==> config.mk <==
export PLATFORM = asap7
export DESIGN_NAME = pe_skew_feeder_flat
export DESIGN_NICKNAME = d
export VERILOG_FILES = /design/src/rtl/pe_skew_feeder_if.sv /design/src/rtl/pe_skew_feeder.sv /design/src/flat_wrapper.sv
export SDC_FILE = /design/constraint.sdc
export NUM_CORES = 1
export LEC_CHECK = 0
export ABC_AREA = 1
export BUFFER_PORTS_ARGS = -buffer_cell BUFx2_ASAP7_75t_R
export CAP_MARGIN = 10
export CORE_MARGIN = 1.2
export CORE_UTILIZATION = 61
export CORNER = TC
export DETAILED_ROUTE_END_ITERATION = 10
export GPL_ROUTABILITY_DRIVEN = 0
export PLACE_DENSITY = 0.87
export SETUP_SLACK_MARGIN = 5.0
export SLEW_MARGIN = 20
export SYNTH_ARGS = -nofsm -noshare
export SYNTH_HDL_FRONTEND = slang
export SYNTH_SLANG_ARGS = --single-unit
export TNS_END_PERCENT = 30
==> constraint.sdc <==
# times in ps, capacitances in fF
create_clock -name aclk -period 580 [get_ports aclk]
set_input_delay 116 -clock aclk [delete_from_list [all_inputs] [get_ports aclk]]
set_output_delay 116 -clock aclk [all_outputs]
set_load 5 [all_outputs]
==> src/rtl/pe_skew_feeder_if.sv <==
// Stream bundle (tdata/tvalid/tready/tlast) used on both sides of the skew feeder.
//   master : drives tdata, tvalid, tlast; receives tready
//   slave  : receives tdata, tvalid, tlast; drives tready
// Handshake: a beat transfers on a rising clock edge where tvalid and tready are
// both high. A master holding tvalid keeps tdata/tlast stable until that edge, and
// tvalid never depends combinationally on tready.
interface pe_skew_feeder_if #(
  parameter int DW = 128
) ();
  logic [DW-1:0] tdata;
  logic          tvalid;
  logic          tready;
  logic          tlast;

  modport master (output tdata, output tvalid, output tlast, input tready);
  modport slave  (input tdata, input tvalid, input tlast, output tready);
endinterface

==> src/rtl/pe_skew_feeder.sv <==
// Skewed operand feeder for a row/column of systolic MAC PEs.
// Lane i of each accepted input vector is delayed by i beats, so the output forms
// the diagonal wavefront a systolic array expects. After the input tlast the block
// flushes LANES-1 zero-fed beats to drain the trailing triangle.
// Ports:
//   aclk, aresetn : clock, synchronous active-low reset
//   s             : input stream, LANES*WIDTH packed (lane i at [i*WIDTH +: WIDTH])
//   m             : skewed output stream, same packing, all lanes valid together
//   busy          : frame in progress (RUN or FLUSH)
//   dbg_state_o   : current FSM state (0 IDLE, 1 RUN, 2 FLUSH)
module pe_skew_feeder #(
  parameter int WIDTH = 32,
  parameter int LANES = 4
) (
  input  logic                  aclk,
  input  logic                  aresetn,
  pe_skew_feeder_if.slave       s,
  pe_skew_feeder_if.master      m,
  output logic                  busy,
  output logic [1:0]            dbg_state_o
);

  typedef enum logic [1:0] {
    IDLE  = 2'd0,
    RUN   = 2'd1,
    FLUSH = 2'd2
  } state_e;

  localparam int             CW         = $clog2(LANES) + 1;
  localparam logic [CW-1:0]  FLUSH_INIT = CW'(LANES - 1);

  state_e                   state_q, state_d;
  logic [CW-1:0]            flush_cnt_q, flush_cnt_d;
  logic [LANES*WIDTH-1:0]   m_tdata_q, m_tdata_d;
  logic                     m_tvalid_q, m_tvalid_d;
  logic                     m_tlast_q, m_tlast_d;

  logic                     flushing;
  logic                     advance;
  logic                     accept;
  logic                     shift_en;
  logic [WIDTH-1:0]         feed_w [LANES];
  logic [WIDTH-1:0]         tap_w  [LANES];

  assign flushing = (state_q == FLUSH);
  // The output register can take a new beat when empty or being drained.
  assign advance  = !m_tvalid_q || m.tready;
  assign s.tready = advance && !flushing;
  assign accept   = s.tvalid && s.tready;
  // Delay lines move on every accepted beat and on every flush beat.
  assign shift_en = accept || (flushing && advance);

  // Per-lane delay lines. During flush the feed is zero, which also leaves the
  // lines clean for the next frame's leading triangle.
  for (genvar gi = 0; gi < LANES; gi++) begin : g_lane
    assign feed_w[gi] = accept ? s.tdata[gi*WIDTH +: WIDTH] : '0;
    if (gi == 0) begin : g_l0
      assign tap_w[gi] = feed_w[gi];
    end else if (gi == 1) begin : g_l1
      logic [WIDTH-1:0] line_q;
      always_ff @(posedge aclk) begin
        if (!aresetn)      line_q <= '0;
        else if (shift_en) line_q <= feed_w[gi];
      end
      assign tap_w[gi] = line_q;
    end else begin : g_ln
      // Newest stage in the low word, oldest in the high word.
      logic [gi*WIDTH-1:0] line_q;
      always_ff @(posedge aclk) begin
        if (!aresetn)      line_q <= '0;
        else if (shift_en) line_q <= {line_q[(gi-1)*WIDTH-1:0], feed_w[gi]};
      end
      assign tap_w[gi] = line_q[gi*WIDTH-1 -: WIDTH];
    end
  end

  always_comb begin
    state_d     = state_q;
    flush_cnt_d = flush_cnt_q;
    m_tdata_d   = m_tdata_q;
    m_tvalid_d  = m_tvalid_q;
    m_tlast_d   = m_tlast_q;

    if (shift_en) begin
      for (int l = 0; l < LANES; l++) begin
        m_tdata_d[l*WIDTH +: WIDTH] = tap_w[l];
      end
      m_tvalid_d = 1'b1;
      m_tlast_d  = 1'b0;
    end else if (advance) begin
      m_tvalid_d = 1'b0;
    end

    case (state_q)
      IDLE, RUN: begin
        if (accept) begin
          if (s.tlast) begin
            if (LANES == 1) begin
              // No skew to drain: tlast passes straight through.
              m_tlast_d = 1'b1;
              state_d   = IDLE;
            end else begin
              state_d     = FLUSH;
              flush_cnt_d = FLUSH_INIT;
            end
          end else begin
            state_d = RUN;
          end
        end
      end
      FLUSH: begin
        if (advance) begin
          flush_cnt_d = flush_cnt_q - CW'(1);
          if (flush_cnt_q == CW'(1)) begin
            m_tlast_d = 1'b1;
            state_d   = IDLE;
          end
        end
      end
      default: state_d = IDLE;
    endcase
  end

  always_ff @(posedge aclk) begin
    if (!aresetn) begin
      state_q     <= IDLE;
      flush_cnt_q <= '0;
      m_tdata_q   <= '0;
      m_tvalid_q  <= 1'b0;
      m_tlast_q   <= 1'b0;
    end else begin
      state_q     <= state_d;
      flush_cnt_q <= flush_cnt_d;
      m_tdata_q   <= m_tdata_d;
      m_tvalid_q  <= m_tvalid_d;
      m_tlast_q   <= m_tlast_d;
    end
  end

  assign m.tdata     = m_tdata_q;
  assign m.tvalid    = m_tvalid_q;
  assign m.tlast     = m_tlast_q;
  assign busy        = (state_q != IDLE);
  assign dbg_state_o = state_q;

endmodule

==> src/flat_wrapper.sv <==
// flat-port wrapper written by rule: the top's interface ports become plain ports
module pe_skew_feeder_flat 
#(
  parameter int WIDTH = 32,
  parameter int LANES = 4
)
  (aclk, aresetn, busy, dbg_state_o, s_tdata, s_tvalid, s_tlast, s_tready, m_tdata, m_tvalid, m_tlast, m_tready);
  pe_skew_feeder_if #(.DW((WIDTH * LANES))) s_i ();
  pe_skew_feeder_if #(.DW((WIDTH * LANES))) m_i ();
  input  logic aclk;
  input  logic aresetn;
  output logic busy;
  output logic [1:0] dbg_state_o;
  input wire logic [$bits(s_i.tdata)-1:0] s_tdata;
  input wire logic [$bits(s_i.tvalid)-1:0] s_tvalid;
  input wire logic [$bits(s_i.tlast)-1:0] s_tlast;
  output wire logic [$bits(s_i.tready)-1:0] s_tready;
  output wire logic [$bits(m_i.tdata)-1:0] m_tdata;
  output wire logic [$bits(m_i.tvalid)-1:0] m_tvalid;
  output wire logic [$bits(m_i.tlast)-1:0] m_tlast;
  input wire logic [$bits(m_i.tready)-1:0] m_tready;
  assign s_i.tdata = s_tdata;
  assign s_i.tvalid = s_tvalid;
  assign s_i.tlast = s_tlast;
  assign s_tready = s_i.tready;
  assign m_tdata = m_i.tdata;
  assign m_tvalid = m_i.tvalid;
  assign m_tlast = m_i.tlast;
  assign m_i.tready = m_tready;
  pe_skew_feeder #(.WIDTH(WIDTH), .LANES(LANES)) u_core (.aclk(aclk), .aresetn(aresetn), .s(s_i), .m(m_i), .busy(busy), .dbg_state_o(dbg_state_o));
endmodule
==> flow_summary.toml, run 1 <==
[logic_synthesis]
syn_nets = 1482
synth_area_per_cell_sq_um = 0.141
synth_compound_area_share_pct = 31.3
syn_inst = 1349
synth_seq_area_share_pct = 50.1
ys_ff_latch = 327
synth_comb_area_leader = "compound AO/OA/AOI/OAI gates"
synth-simple-area-share_pct = 7.03
ys_types = 28
syn_area_sq_um = 190
synthAdderAreaFrac_pct = 0
synthXorXnorAreaFrac_pct = 0.0842
yosysWarnings = 1

[timing]
fmax_mhz = 2210
period_minus_slack_ps = 452
finalCritPeriodShare_pct = 77.9
worstMarginPinSlew_ps = 288
maxSlewHeadroom_pct = 10.1
finalSetupViolCount = 0
maxSlewViolCount = 0
finClkSkew_ps = 7.08
finalHoldViolCount = 0
fin_tns_setup_ps = 0
rsz0062_at_grt = "no"

[setup_path]
cp_cell_sequence = "INVx8 -> NAND2x2 -> AO21x2 -> BUFx10 -> BUFx24 -> BUFx24 -> AO21x1 -> AOI21x1"
endpoint = "u_core.m.tdata[93]"
timing.rr.end = "u_core.m.tdata[93]"
cp.required_ps = 656
startpoint = "u_core.dbg_state_o[1]"
r2r_start = "u_core.dbg_state_o[1]"
path_max_fanout = 96
critPathMaxStageDelay_ps = 91
startpoint_type = "register"
crit_top_cell = "BUFx24"
criticalPathCategory = "reg -> reg"
end_kind = "register"
slowest_stage = "DFFHQNx1"
reg2reg_slack_ps = 128
cp.arrival_ps = 528
worstRegToRegCells = 8

[grt]
grt-ovfl-total = 0
grt_pass1_vias = 11605
grt_pass1_wl_mm = 5.48
grt_usage_pct = 9.92
grt_max_degree = 178

[route]
post-route-drc-count = 0
detail-route-antenna-nets = 0
routed_wl_mm = 3.36
post_drt_wl_per_cell_um = 1.95
drt-m2-wl_mm = 1.23
wl_m4_um = 459
drt_iter0_drc = 340
vias_per_cell = 6.97
wl_m3_mm = 1.50
dr.pass1.iters = 4
dr_total_vias = 11974

[clock_tree]
clockRootBuffer = "BUFx4"
htree_levels = 2
cts_buffers = 39
cts_setup_buffers = 0
holdBufCountCts = 0
clock-sinks = 327
cts_tree = "done"
ctsResizeCount = 0
cts_buffer_depth = 3
clk_latency_ps = 96
clk_pin_slew_ps = 16

[final_layout]
area_delta_synth_final_pct = 13.2
final_common_cell = "DFFHQNx1"
fin_area_sq_um = 216
layout.cells.most_common_list = "DFFHQNx1, BUFx2, INVx1"
antenna_cells = 0
nNetsFinal = 1697
nFillCells = 1429
drive_gt1_share_pct = 27.0
final_util_pct = 70.8

[pwr]
power_density_nw_per_um2 = 7850
intPower_uw = 1190
clkPwrFrac_pct = 30.3
power.leakage_uw = 0.177
switchingPower_uw = 502
p_comb_share_pct = 22.0
ir_drop_mv = 2.21
finalPower_uw = 1690
pwr-share-seq_pct = 47.8
p_sw_share_pct = 29.7

[place]
port_buffers = 266
dpl_cell_area_sq_um = 204
dp_hpwl_mm = 2.19

[outcome]
status = "complete, no violations"

[floorplanning]
start_util_pct = 62.6
fp.dieW_um = 20.1
fp.dieH_um = 20.1
ios = 267
core_sq_um = 304
dieArea_sq_um = 403
placementRows = 64

[run]
drv_cap = 0

[hold_path]
min_path_type = "in -> reg"
## through the flow
stage,worst slack [ps],hold WS (ps),instances
2_1_floorplan,283,50.4,1349
3_3_place_gp,180,51.2,1646
3_5_place_dp,185,51.6,1646
4_1_cts,176,37.2,1714
5_1_grt,97.5,34.3,1719
6_report,128,41.1,1719
## per-layer routing
| metal | global-route usage, % | vias up |
|---|---|---|
| M1 | - | 4822 |
| M2 | 22.1 | 6298 |
| M3 | 18.1 | 672 |
| M4 | 5.80 | 180 |
| M5 | 3.03 | 2 |
| M6 | 0 | 0 |
| M7 | 0 | - |
## power by group through the flow
stage / registers, uW / clock network [uW] / logic (uW)
after floorplan: 823 / 0 / 322
after global placement: 828 / 0 / 359
after detailed placement: 829 / 0 / 363
after CTS: 809 / 517 / 364
after global routing: 811 / 539 / 389
final: 808 / 512 / 372
## sequential cells by signal, indices dropped and copies added, names as in the netlist
signal / count
u_core.g_lane.g_ln.line_q: 160
u_core.m.tdata: 128
u_core.g_lane.g_l1.line_q: 32
u_core.flush_cnt_q: 3
u_core.dbg_state_o: 2
u_core.m.tlast: 1
u_core.m.tvalid: 1
## how the worst min path moves through the flow
stage,start,end,slack [ps],cells past startpoint
after global placement,u_core.g_lane[3].g_ln.line_q[36],u_core.g_lane[3].g_ln.line_q[68],51,1
after floorplan,u_core.g_lane[2].g_ln.line_q[44],u_core.m.tdata[76],50,1
final,s_tdata[16],u_core.m.tdata[16],41,3
after detailed placement,u_core.g_lane[3].g_ln.line_q[64],u_core.m.tdata[96],52,1
after global routing,s_tdata[118],u_core.g_lane[3].g_ln.line_q[22],34,3
after CTS,s_tdata[16],u_core.m.tdata[16],37,3
## cell type report
cell class	count	area (sq um)	area share, %
multi-input combinational	678	73.1	33.9
clock inverter	4	0.539	0.250
inverter	236	10.6	4.91
timing repair buffer	282	23.2	10.8
tap	128	3.73	1.73
sequential	327	95.4	44.2
clock buffer	64	8.94	4.15
## synthesized netlist by cell type
cell	count	area share [%]
NOR3x1	1	0.084
AND2x2	3	0.14
BUFx5	7	0.43
DFFHQNx1	327	50
AOI21x1	166	10
BUFx4f	10	0.61
BUFx6f	5	0.38
BUFx3	25	1.1
AOI22x1	128	9.8
INVx2	1	0.031
AND3x1	3	0.14
NAND2x2	1	0.077
NAND2x1	2	0.092
NOR2x2	1	0.077
OAI21x1	3	0.18
INVx8	1	0.077
AO21x1	164	7.5
OA21x2	67	3.6
XOR2x2	1	0.084
INVx4	1	0.046
BUFx4	2	0.11
NAND3x1	2	0.17
INVx1	233	5.4
BUFx12f	11	1.5
OR4x1	1	0.054
OR2x2	1	0.046
BUFx2	48	1.8
NOR2x1	134	6.2
## critical path: cells and delay by family (launching register included)
kind	cells	cell delay (ps)
buffers and inverters	4	139
and+or+nand+nor	1	19
DFF	1	91
AOI/OAI and AO/OA	3	105
## cell families after synthesis
| family | Yosys count |
|---|---|
| AO/OA/AOI/OAI | 528 |
| buffers and inverters | 344 |
| flip-flops | 327 |
| AND/OR/NAND/NOR | 149 |
| XOR/XNOR | 1 |
(Power assumes the default switching activity.)
==> run 2: changes to the inputs <==
--- a/config.mk
+++ b/config.mk
@@ -5,15 +5,15 @@
 export SDC_FILE = /design/constraint.sdc
 export NUM_CORES = 1
 export LEC_CHECK = 0
-export ABC_AREA = 1
+export ABC_AREA = 0
 export BUFFER_PORTS_ARGS = -buffer_cell BUFx2_ASAP7_75t_R
 export CAP_MARGIN = 10
 export CORE_MARGIN = 1.2
-export CORE_UTILIZATION = 61
+export CORE_UTILIZATION = 51
 export CORNER = TC
 export DETAILED_ROUTE_END_ITERATION = 10
 export GPL_ROUTABILITY_DRIVEN = 0
-export PLACE_DENSITY = 0.87
+export PLACE_DENSITY = 0.78
 export SETUP_SLACK_MARGIN = 5.0
 export SLEW_MARGIN = 20
 export SYNTH_ARGS = -nofsm -noshare
==> constraint.sdc (replaced) <==
# times in ps, capacitances in fF
create_clock -name aclk -period 400 [get_ports aclk]
set_input_delay 80 -clock aclk [delete_from_list [all_inputs] [get_ports aclk]]
set_output_delay 80 -clock aclk [all_outputs]
set_load 5 [all_outputs]
==> flow_summary.toml, run 2 <==
[clock_tree]
clk_pin_slew_ps = 16
clock-sinks = 327
htree_levels = 2
cts_buffers = 40
ctsResizeCount = 0
cts_setup_buffers = 0
holdBufCountCts = 15
clk_latency_ps = 99
clockRootBuffer = "BUFx4"
cts_buffer_depth = 3
cts_tree = "done"

[timing]
maxSlewHeadroom_pct = 25.1
finClkSkew_ps = 7.84
finalHoldViolCount = 0
rsz0062_at_grt = "no"
fmax_mhz = 2840
worstMarginPinSlew_ps = 240
finalSetupViolCount = 0
finalCritPeriodShare_pct = 88.0
fin_ws_ps = 48.1
period_minus_slack_ps = 352
maxSlewViolCount = 0
fin_tns_setup_ps = 0

[logic_synthesis]
yosysTopAreaCell = "DFFHQNx1"
syn_inst = 1605
synth_common_cells = "INVx1, DFFHQNx1, AO21x1"
yosys.area.top_type_share_pct = 47.0
synthXorXnorAreaFrac_pct = 0
syn_nets = 1738
synth_comb_area_leader = "compound AO/OA/AOI/OAI gates"
yosysMostFrequentCell = "INVx1"
async_flop_share_pct = 0
synth_compound_area_share_pct = 33.1
synth.area.top_cells = "DFFHQNx1, AO21x1, OA211x2"
synth_ff_type = "DFFHQNx1"
yosysWarnings = 1
synth_area_per_cell_sq_um = 0.126
ys_ff_latch = 327
ys_types = 22
synth-simple-area-share_pct = 6.26
syn_area_sq_um = 203
synth_seq_area_share_pct = 47.0
synthAdderAreaFrac_pct = 0

[route]
post_drt_wl_per_cell_um = 1.97
detail-route-antenna-nets = 0
dr_total_vias = 14250
routed_wl_mm = 4.09
post-route-drc-count = 0
drt_iter0_drc = 623
wl_m3_mm = 1.93
dr.pass1.iters = 4
drt-m2-wl_mm = 1.53
wl_m4_um = 437
vias_per_cell = 6.88

[place]
port_buffers = 266
dp_slack_ps = 76.9
dp_hpwl_mm = 2.53

[final_layout]
regArea_sq_um = 95.4
antenna_cells = 0
nNetsFinal = 2032
final_common_cell = "BUFx2"
top_register = "u_core.g_lane.g_ln.line_q"
multi_input_area_sq_um = 80.0
drive_gt1_share_pct = 35.0
area_delta_synth_final_pct = 15.2
nFillCells = 1922
largest_reg_flops = 160
layout.cells.most_common_list = "BUFx2, INVx1, DFFHQNx1"

[pwr]
p_sw_share_pct = 27.6
power.leakage_uw = 0.202
p_comb_share_pct = 21.6
clkPwrFrac_pct = 31.8
pwr-share-seq_pct = 46.7
power_density_nw_per_um2 = 10300
switchingPower_uw = 664
ir_drop_mv = 3.13
intPower_uw = 1740

[setup_path]
criticalPathCategory = "reg -> out"
cp.required_ps = 320
path_max_fanout = 10
cp.arrival_ps = 272
end_kind = "output port"
startpoint_type = "register"

[floorplanning]
ios = 267
fp.dieH_um = 22.3
fp.dieW_um = 22.3
placementRows = 73
start_util_pct = 51.8
core_sq_um = 392
dieArea_sq_um = 499

[run]
drv_cap = 0

[grt]
grt-ovfl-total = 0
grt_pass1_wl_mm = 6.37
grt_usage_pct = 9.39
grt_pass1_vias = 12840
grt_max_degree = 120

[outcome]
status = "complete, no violations"

[hold_path]
min_path_type = "in -> reg"
==> run 2: final timing paths <==
path                                         start  cells after the start  slack [ps]                          endpoint
hold reg to reg   u_core.g_lane[1].g_l1.line_q[24]                      2          66  u_core.g_lane[1].g_l1.line_q[24]
hold / removal                         s_tdata[41]                      3           7   u_core.g_lane[1].g_l1.line_q[9]
setup reg to reg             u_core.dbg_state_o[1]                      5          68               u_core.m.tdata[126]
setup / recovery                   u_core.m.tvalid                      3          48                          s_tready
==> run 2: layout make-up <==
cell class / count / share of cell area (%)
timing repair buffer: 397 / 12.9
clock buffer: 64 / 3.93
multi-input combinational: 802 / 34.2
sequential: 327 / 40.8
clock inverter: 3 / 0.112
tap: 146 / 1.82
inverter: 331 / 6.24
==> run 2: stage by stage <==
step	hold WS [ps]	cell area [sq um]	instances	util (%)	power (uW)
final	6.62	234	2070	59.7	2410
after global routing	-0.243	234	2070	59.7	2480
after CTS	0.0264	227	1972	57.9	2400
after detailed placement	66.2	216	1890	55.2	1650
after global placement	65.9	216	1890	55.2	1650
after floorplan	64.3	203	1605	-	1580
==> run 2: power groups by stage <==
stage	sequential, uW	clock, uW	combinational, uW
CTS	1120	774	502
floorplan	1150	0	428
finish	1120	765	519
global placement	1150	0	493
detailed placement	1150	0	497
global route	1130	806	544
==> run 2: worst max-delay path, cell delays in order (launching register included) <==
cell and delay [ps]:
DFFHQNx1 62, OR2x2 46, OA21x2 32, BUFx2 30
==> run 2: layer usage <==
metal	track usage [%]	vias up	part of all wire, %
M2	20.8	7449	37
M6	0	0	0
M5	3.09	0	4.6
M4	4.69	217	11
M7	0	-	0
M1	-	5816	-
M3	17.6	768	47
==> run 2: cell families (layout without fill, tap and decap cells) <==
group | count (synthesis) | in the layout
and+or+nand+nor | 144 | 144
DFF | 327 | 327
buffers and inverters | 476 | 795
AOI/OAI and AO/OA | 658 | 658
==> run 3: changes to the inputs <==
--- a/config.mk
+++ b/config.mk
@@ -9,11 +9,12 @@
 export BUFFER_PORTS_ARGS = -buffer_cell BUFx2_ASAP7_75t_R
 export CAP_MARGIN = 10
 export CORE_MARGIN = 1.2
-export CORE_UTILIZATION = 51
+export CORE_UTILIZATION = 58
 export CORNER = TC
+export CTS_BUF_LIST = BUFx2_ASAP7_75t_R BUFx4_ASAP7_75t_R BUFx8_ASAP7_75t_R
 export DETAILED_ROUTE_END_ITERATION = 10
 export GPL_ROUTABILITY_DRIVEN = 0
-export PLACE_DENSITY = 0.78
+export PLACE_DENSITY = 0.83
 export SETUP_SLACK_MARGIN = 5.0
 export SLEW_MARGIN = 20
 export SYNTH_ARGS = -nofsm -noshare
==> constraint.sdc (replaced) <==
# times in ps, capacitances in fF
create_clock -name aclk -period 395 [get_ports aclk]
set_input_delay 79 -clock aclk [delete_from_list [all_inputs] [get_ports aclk]]
set_output_delay 79 -clock aclk [all_outputs]
set_load 5 [all_outputs]
==> flow_summary.toml, run 3 (synthesis gave the netlist of run 2 again) <==
[place]
dp_slack_ps = 74.1
port_buffers = 266
dpl_cell_area_sq_um = 217
dp_hpwl_mm = 2.48
dp_cells = 1887

[route]
dr.pass1.iters = 4
post_drt_wl_per_cell_um = 1.97
post-route-drc-count = 0
vias_per_cell = 7.03
detail-route-antenna-nets = 0
routed_wl_mm = 3.88
dr_total_vias = 13837
drt_iter0_drc = 714

[floorplanning]
dieArea_sq_um = 445
core_sq_um = 342
fp.dieW_um = 21.1
fp.dieH_um = 21.1
placementRows = 68
start_util_pct = 59.3
ios = 267

[grt]
grt_max_degree = 199
grt_pass1_wl_mm = 6.23
grt_usage_pct = 10.2
grt_pass1_vias = 12743
grt-ovfl-total = 0

[pwr]
power.leakage_uw = 0.200
ir_drop_mv = 3.61
power_density_nw_per_um2 = 10700

[final_layout]
top_register = "u_core.g_lane.g_ln.line_q"
fin_cells = 1969
final_util_pct = 66.9
final_common_cell = "INVx1"
nNetsFinal = 1940
drive_gt1_share_pct = 31.8
multi_input_area_sq_um = 80.0
nFillCells = 1737
largest_reg_flops = 160
fin_area_sq_um = 229
regArea_sq_um = 95.4
area_delta_synth_final_pct = 12.8
layout.cells.most_common_list = "INVx1, DFFHQNx1, AO21x1"
antenna_cells = 0

[clock_tree]
cts_buffer_depth = 3
cts_buffers = 40
clock-sinks = 327
clockRootBuffer = "BUFx4"
htree_levels = 2
clk_latency_ps = 97
cts_tree = "done"
clk_pin_slew_ps = 17
ctsResizeCount = 0

[timing]
fin_ws_ps = -11.2
finalCritPeriodShare_pct = 103
period_minus_slack_ps = 406
finClkSkew_ps = 6.01
rsz0062_at_grt = "no"
fmax_mhz = 2460
maxSlewViolCount = 0
maxSlewHeadroom_pct = 14.2
finalSetupViolCount = 32
finalHoldViolCount = 0
worstMarginPinSlew_ps = 275

[setup_path]
critPathMaxStageDelay_ps = 88
reg2reg_slack_ps = -11
startpoint_type = "register"
cp_cell_sequence = "INVx5 -> AO21x2 -> BUFx24 -> BUFx24 -> AO21x1 -> OA211x2"
worst-path-buf-inv = 3
slowest_stage = "DFFHQNx1"
criticalPathCategory = "reg -> reg"
crit_top_cell = "BUFx24"
crit_family = "compound AO/OA/AOI/OAI gates"
cp.required_ps = 482
path_max_fanout = 145
end_kind = "register"
cp.arrival_ps = 493

[outcome]
violations = "setup timing"
status = "finished, violations left"

[hold_path]
min_path_type = "in -> reg"

[run]
drv_cap = 0
## run 3: cell types whose count changed in the layout (fill, tap and decap cells not counted)
cell,delta
BUFx6f,+5
BUFx8,+10
INVx2,+3
BUFx2,-104
BUFx3,+2
INVx3,-2
BUFx4f,-4
BUFx10,-5
BUFx24,+4
## run 3: layer usage
metal	part of all wire (%)	wire, um	up-vias	global-route usage (%)
M1	-	-	5633	-
M2	36	1420	7201	22.1
M3	47	1820	791	19.4
M4	11	430	212	4.92
M5	5.5	215	0	3.63
M6	0	0	0	0
M7	0	0	-	0
## run 3: worst paths after layout
path	startpoint	to	cells after the start
max	u_core.dbg_state_o[1]	u_core.m.tdata[124]	6
min	s_tdata[8]	u_core.m.tdata[8]	3
max reg2reg	u_core.dbg_state_o[1]	u_core.m.tdata[124]	6
min reg2reg	u_core.g_lane[2].g_ln.line_q[21]	u_core.g_lane[2].g_ln.line_q[21]	2
## run 3: worst register-to-register path, delay by kind of cell, from the launching register on
family / cells / stage delay, ps
flops: 1 / 88
buf+inv: 3 / 91
compound gates: 3 / 220
## run 3: report_power, final
part / switching (uW) / leakage, uW / internal (uW)
sequential: 32.1 / 0.0735 / 1110
combinational: 290 / 0.114 / 226
clock: 339 / 0.0128 / 449
## run 3: repair_timing
| item | in CTS | in global routing |
|---|---|---|
| endpoints found under the hold margin | 0 | 11 |
| hold buffers | 0 | 11 |
| setup buffers | 0 | 0 |
## run 3: final cells by class
class	count	share of cell area [%]
Clock buffer	64	4.15
Timing Repair Buffer	305	11.0
Sequential cell	327	41.7
Inverter	331	6.38
Tap cell	136	1.73
Multi-Input combinational cell	802	34.9
Clock inverter	4	0.127
## run 3: through the flow
stage	hold WS [ps]	TNS, ps	total power (uW)
after global routing	0.0928	0	2510
after CTS	1.77	0	2440
after global placement	65.8	0	1670
after detailed placement	66.1	0	1680
after floorplan	64.3	0	1600
final	6.50	-274	2440
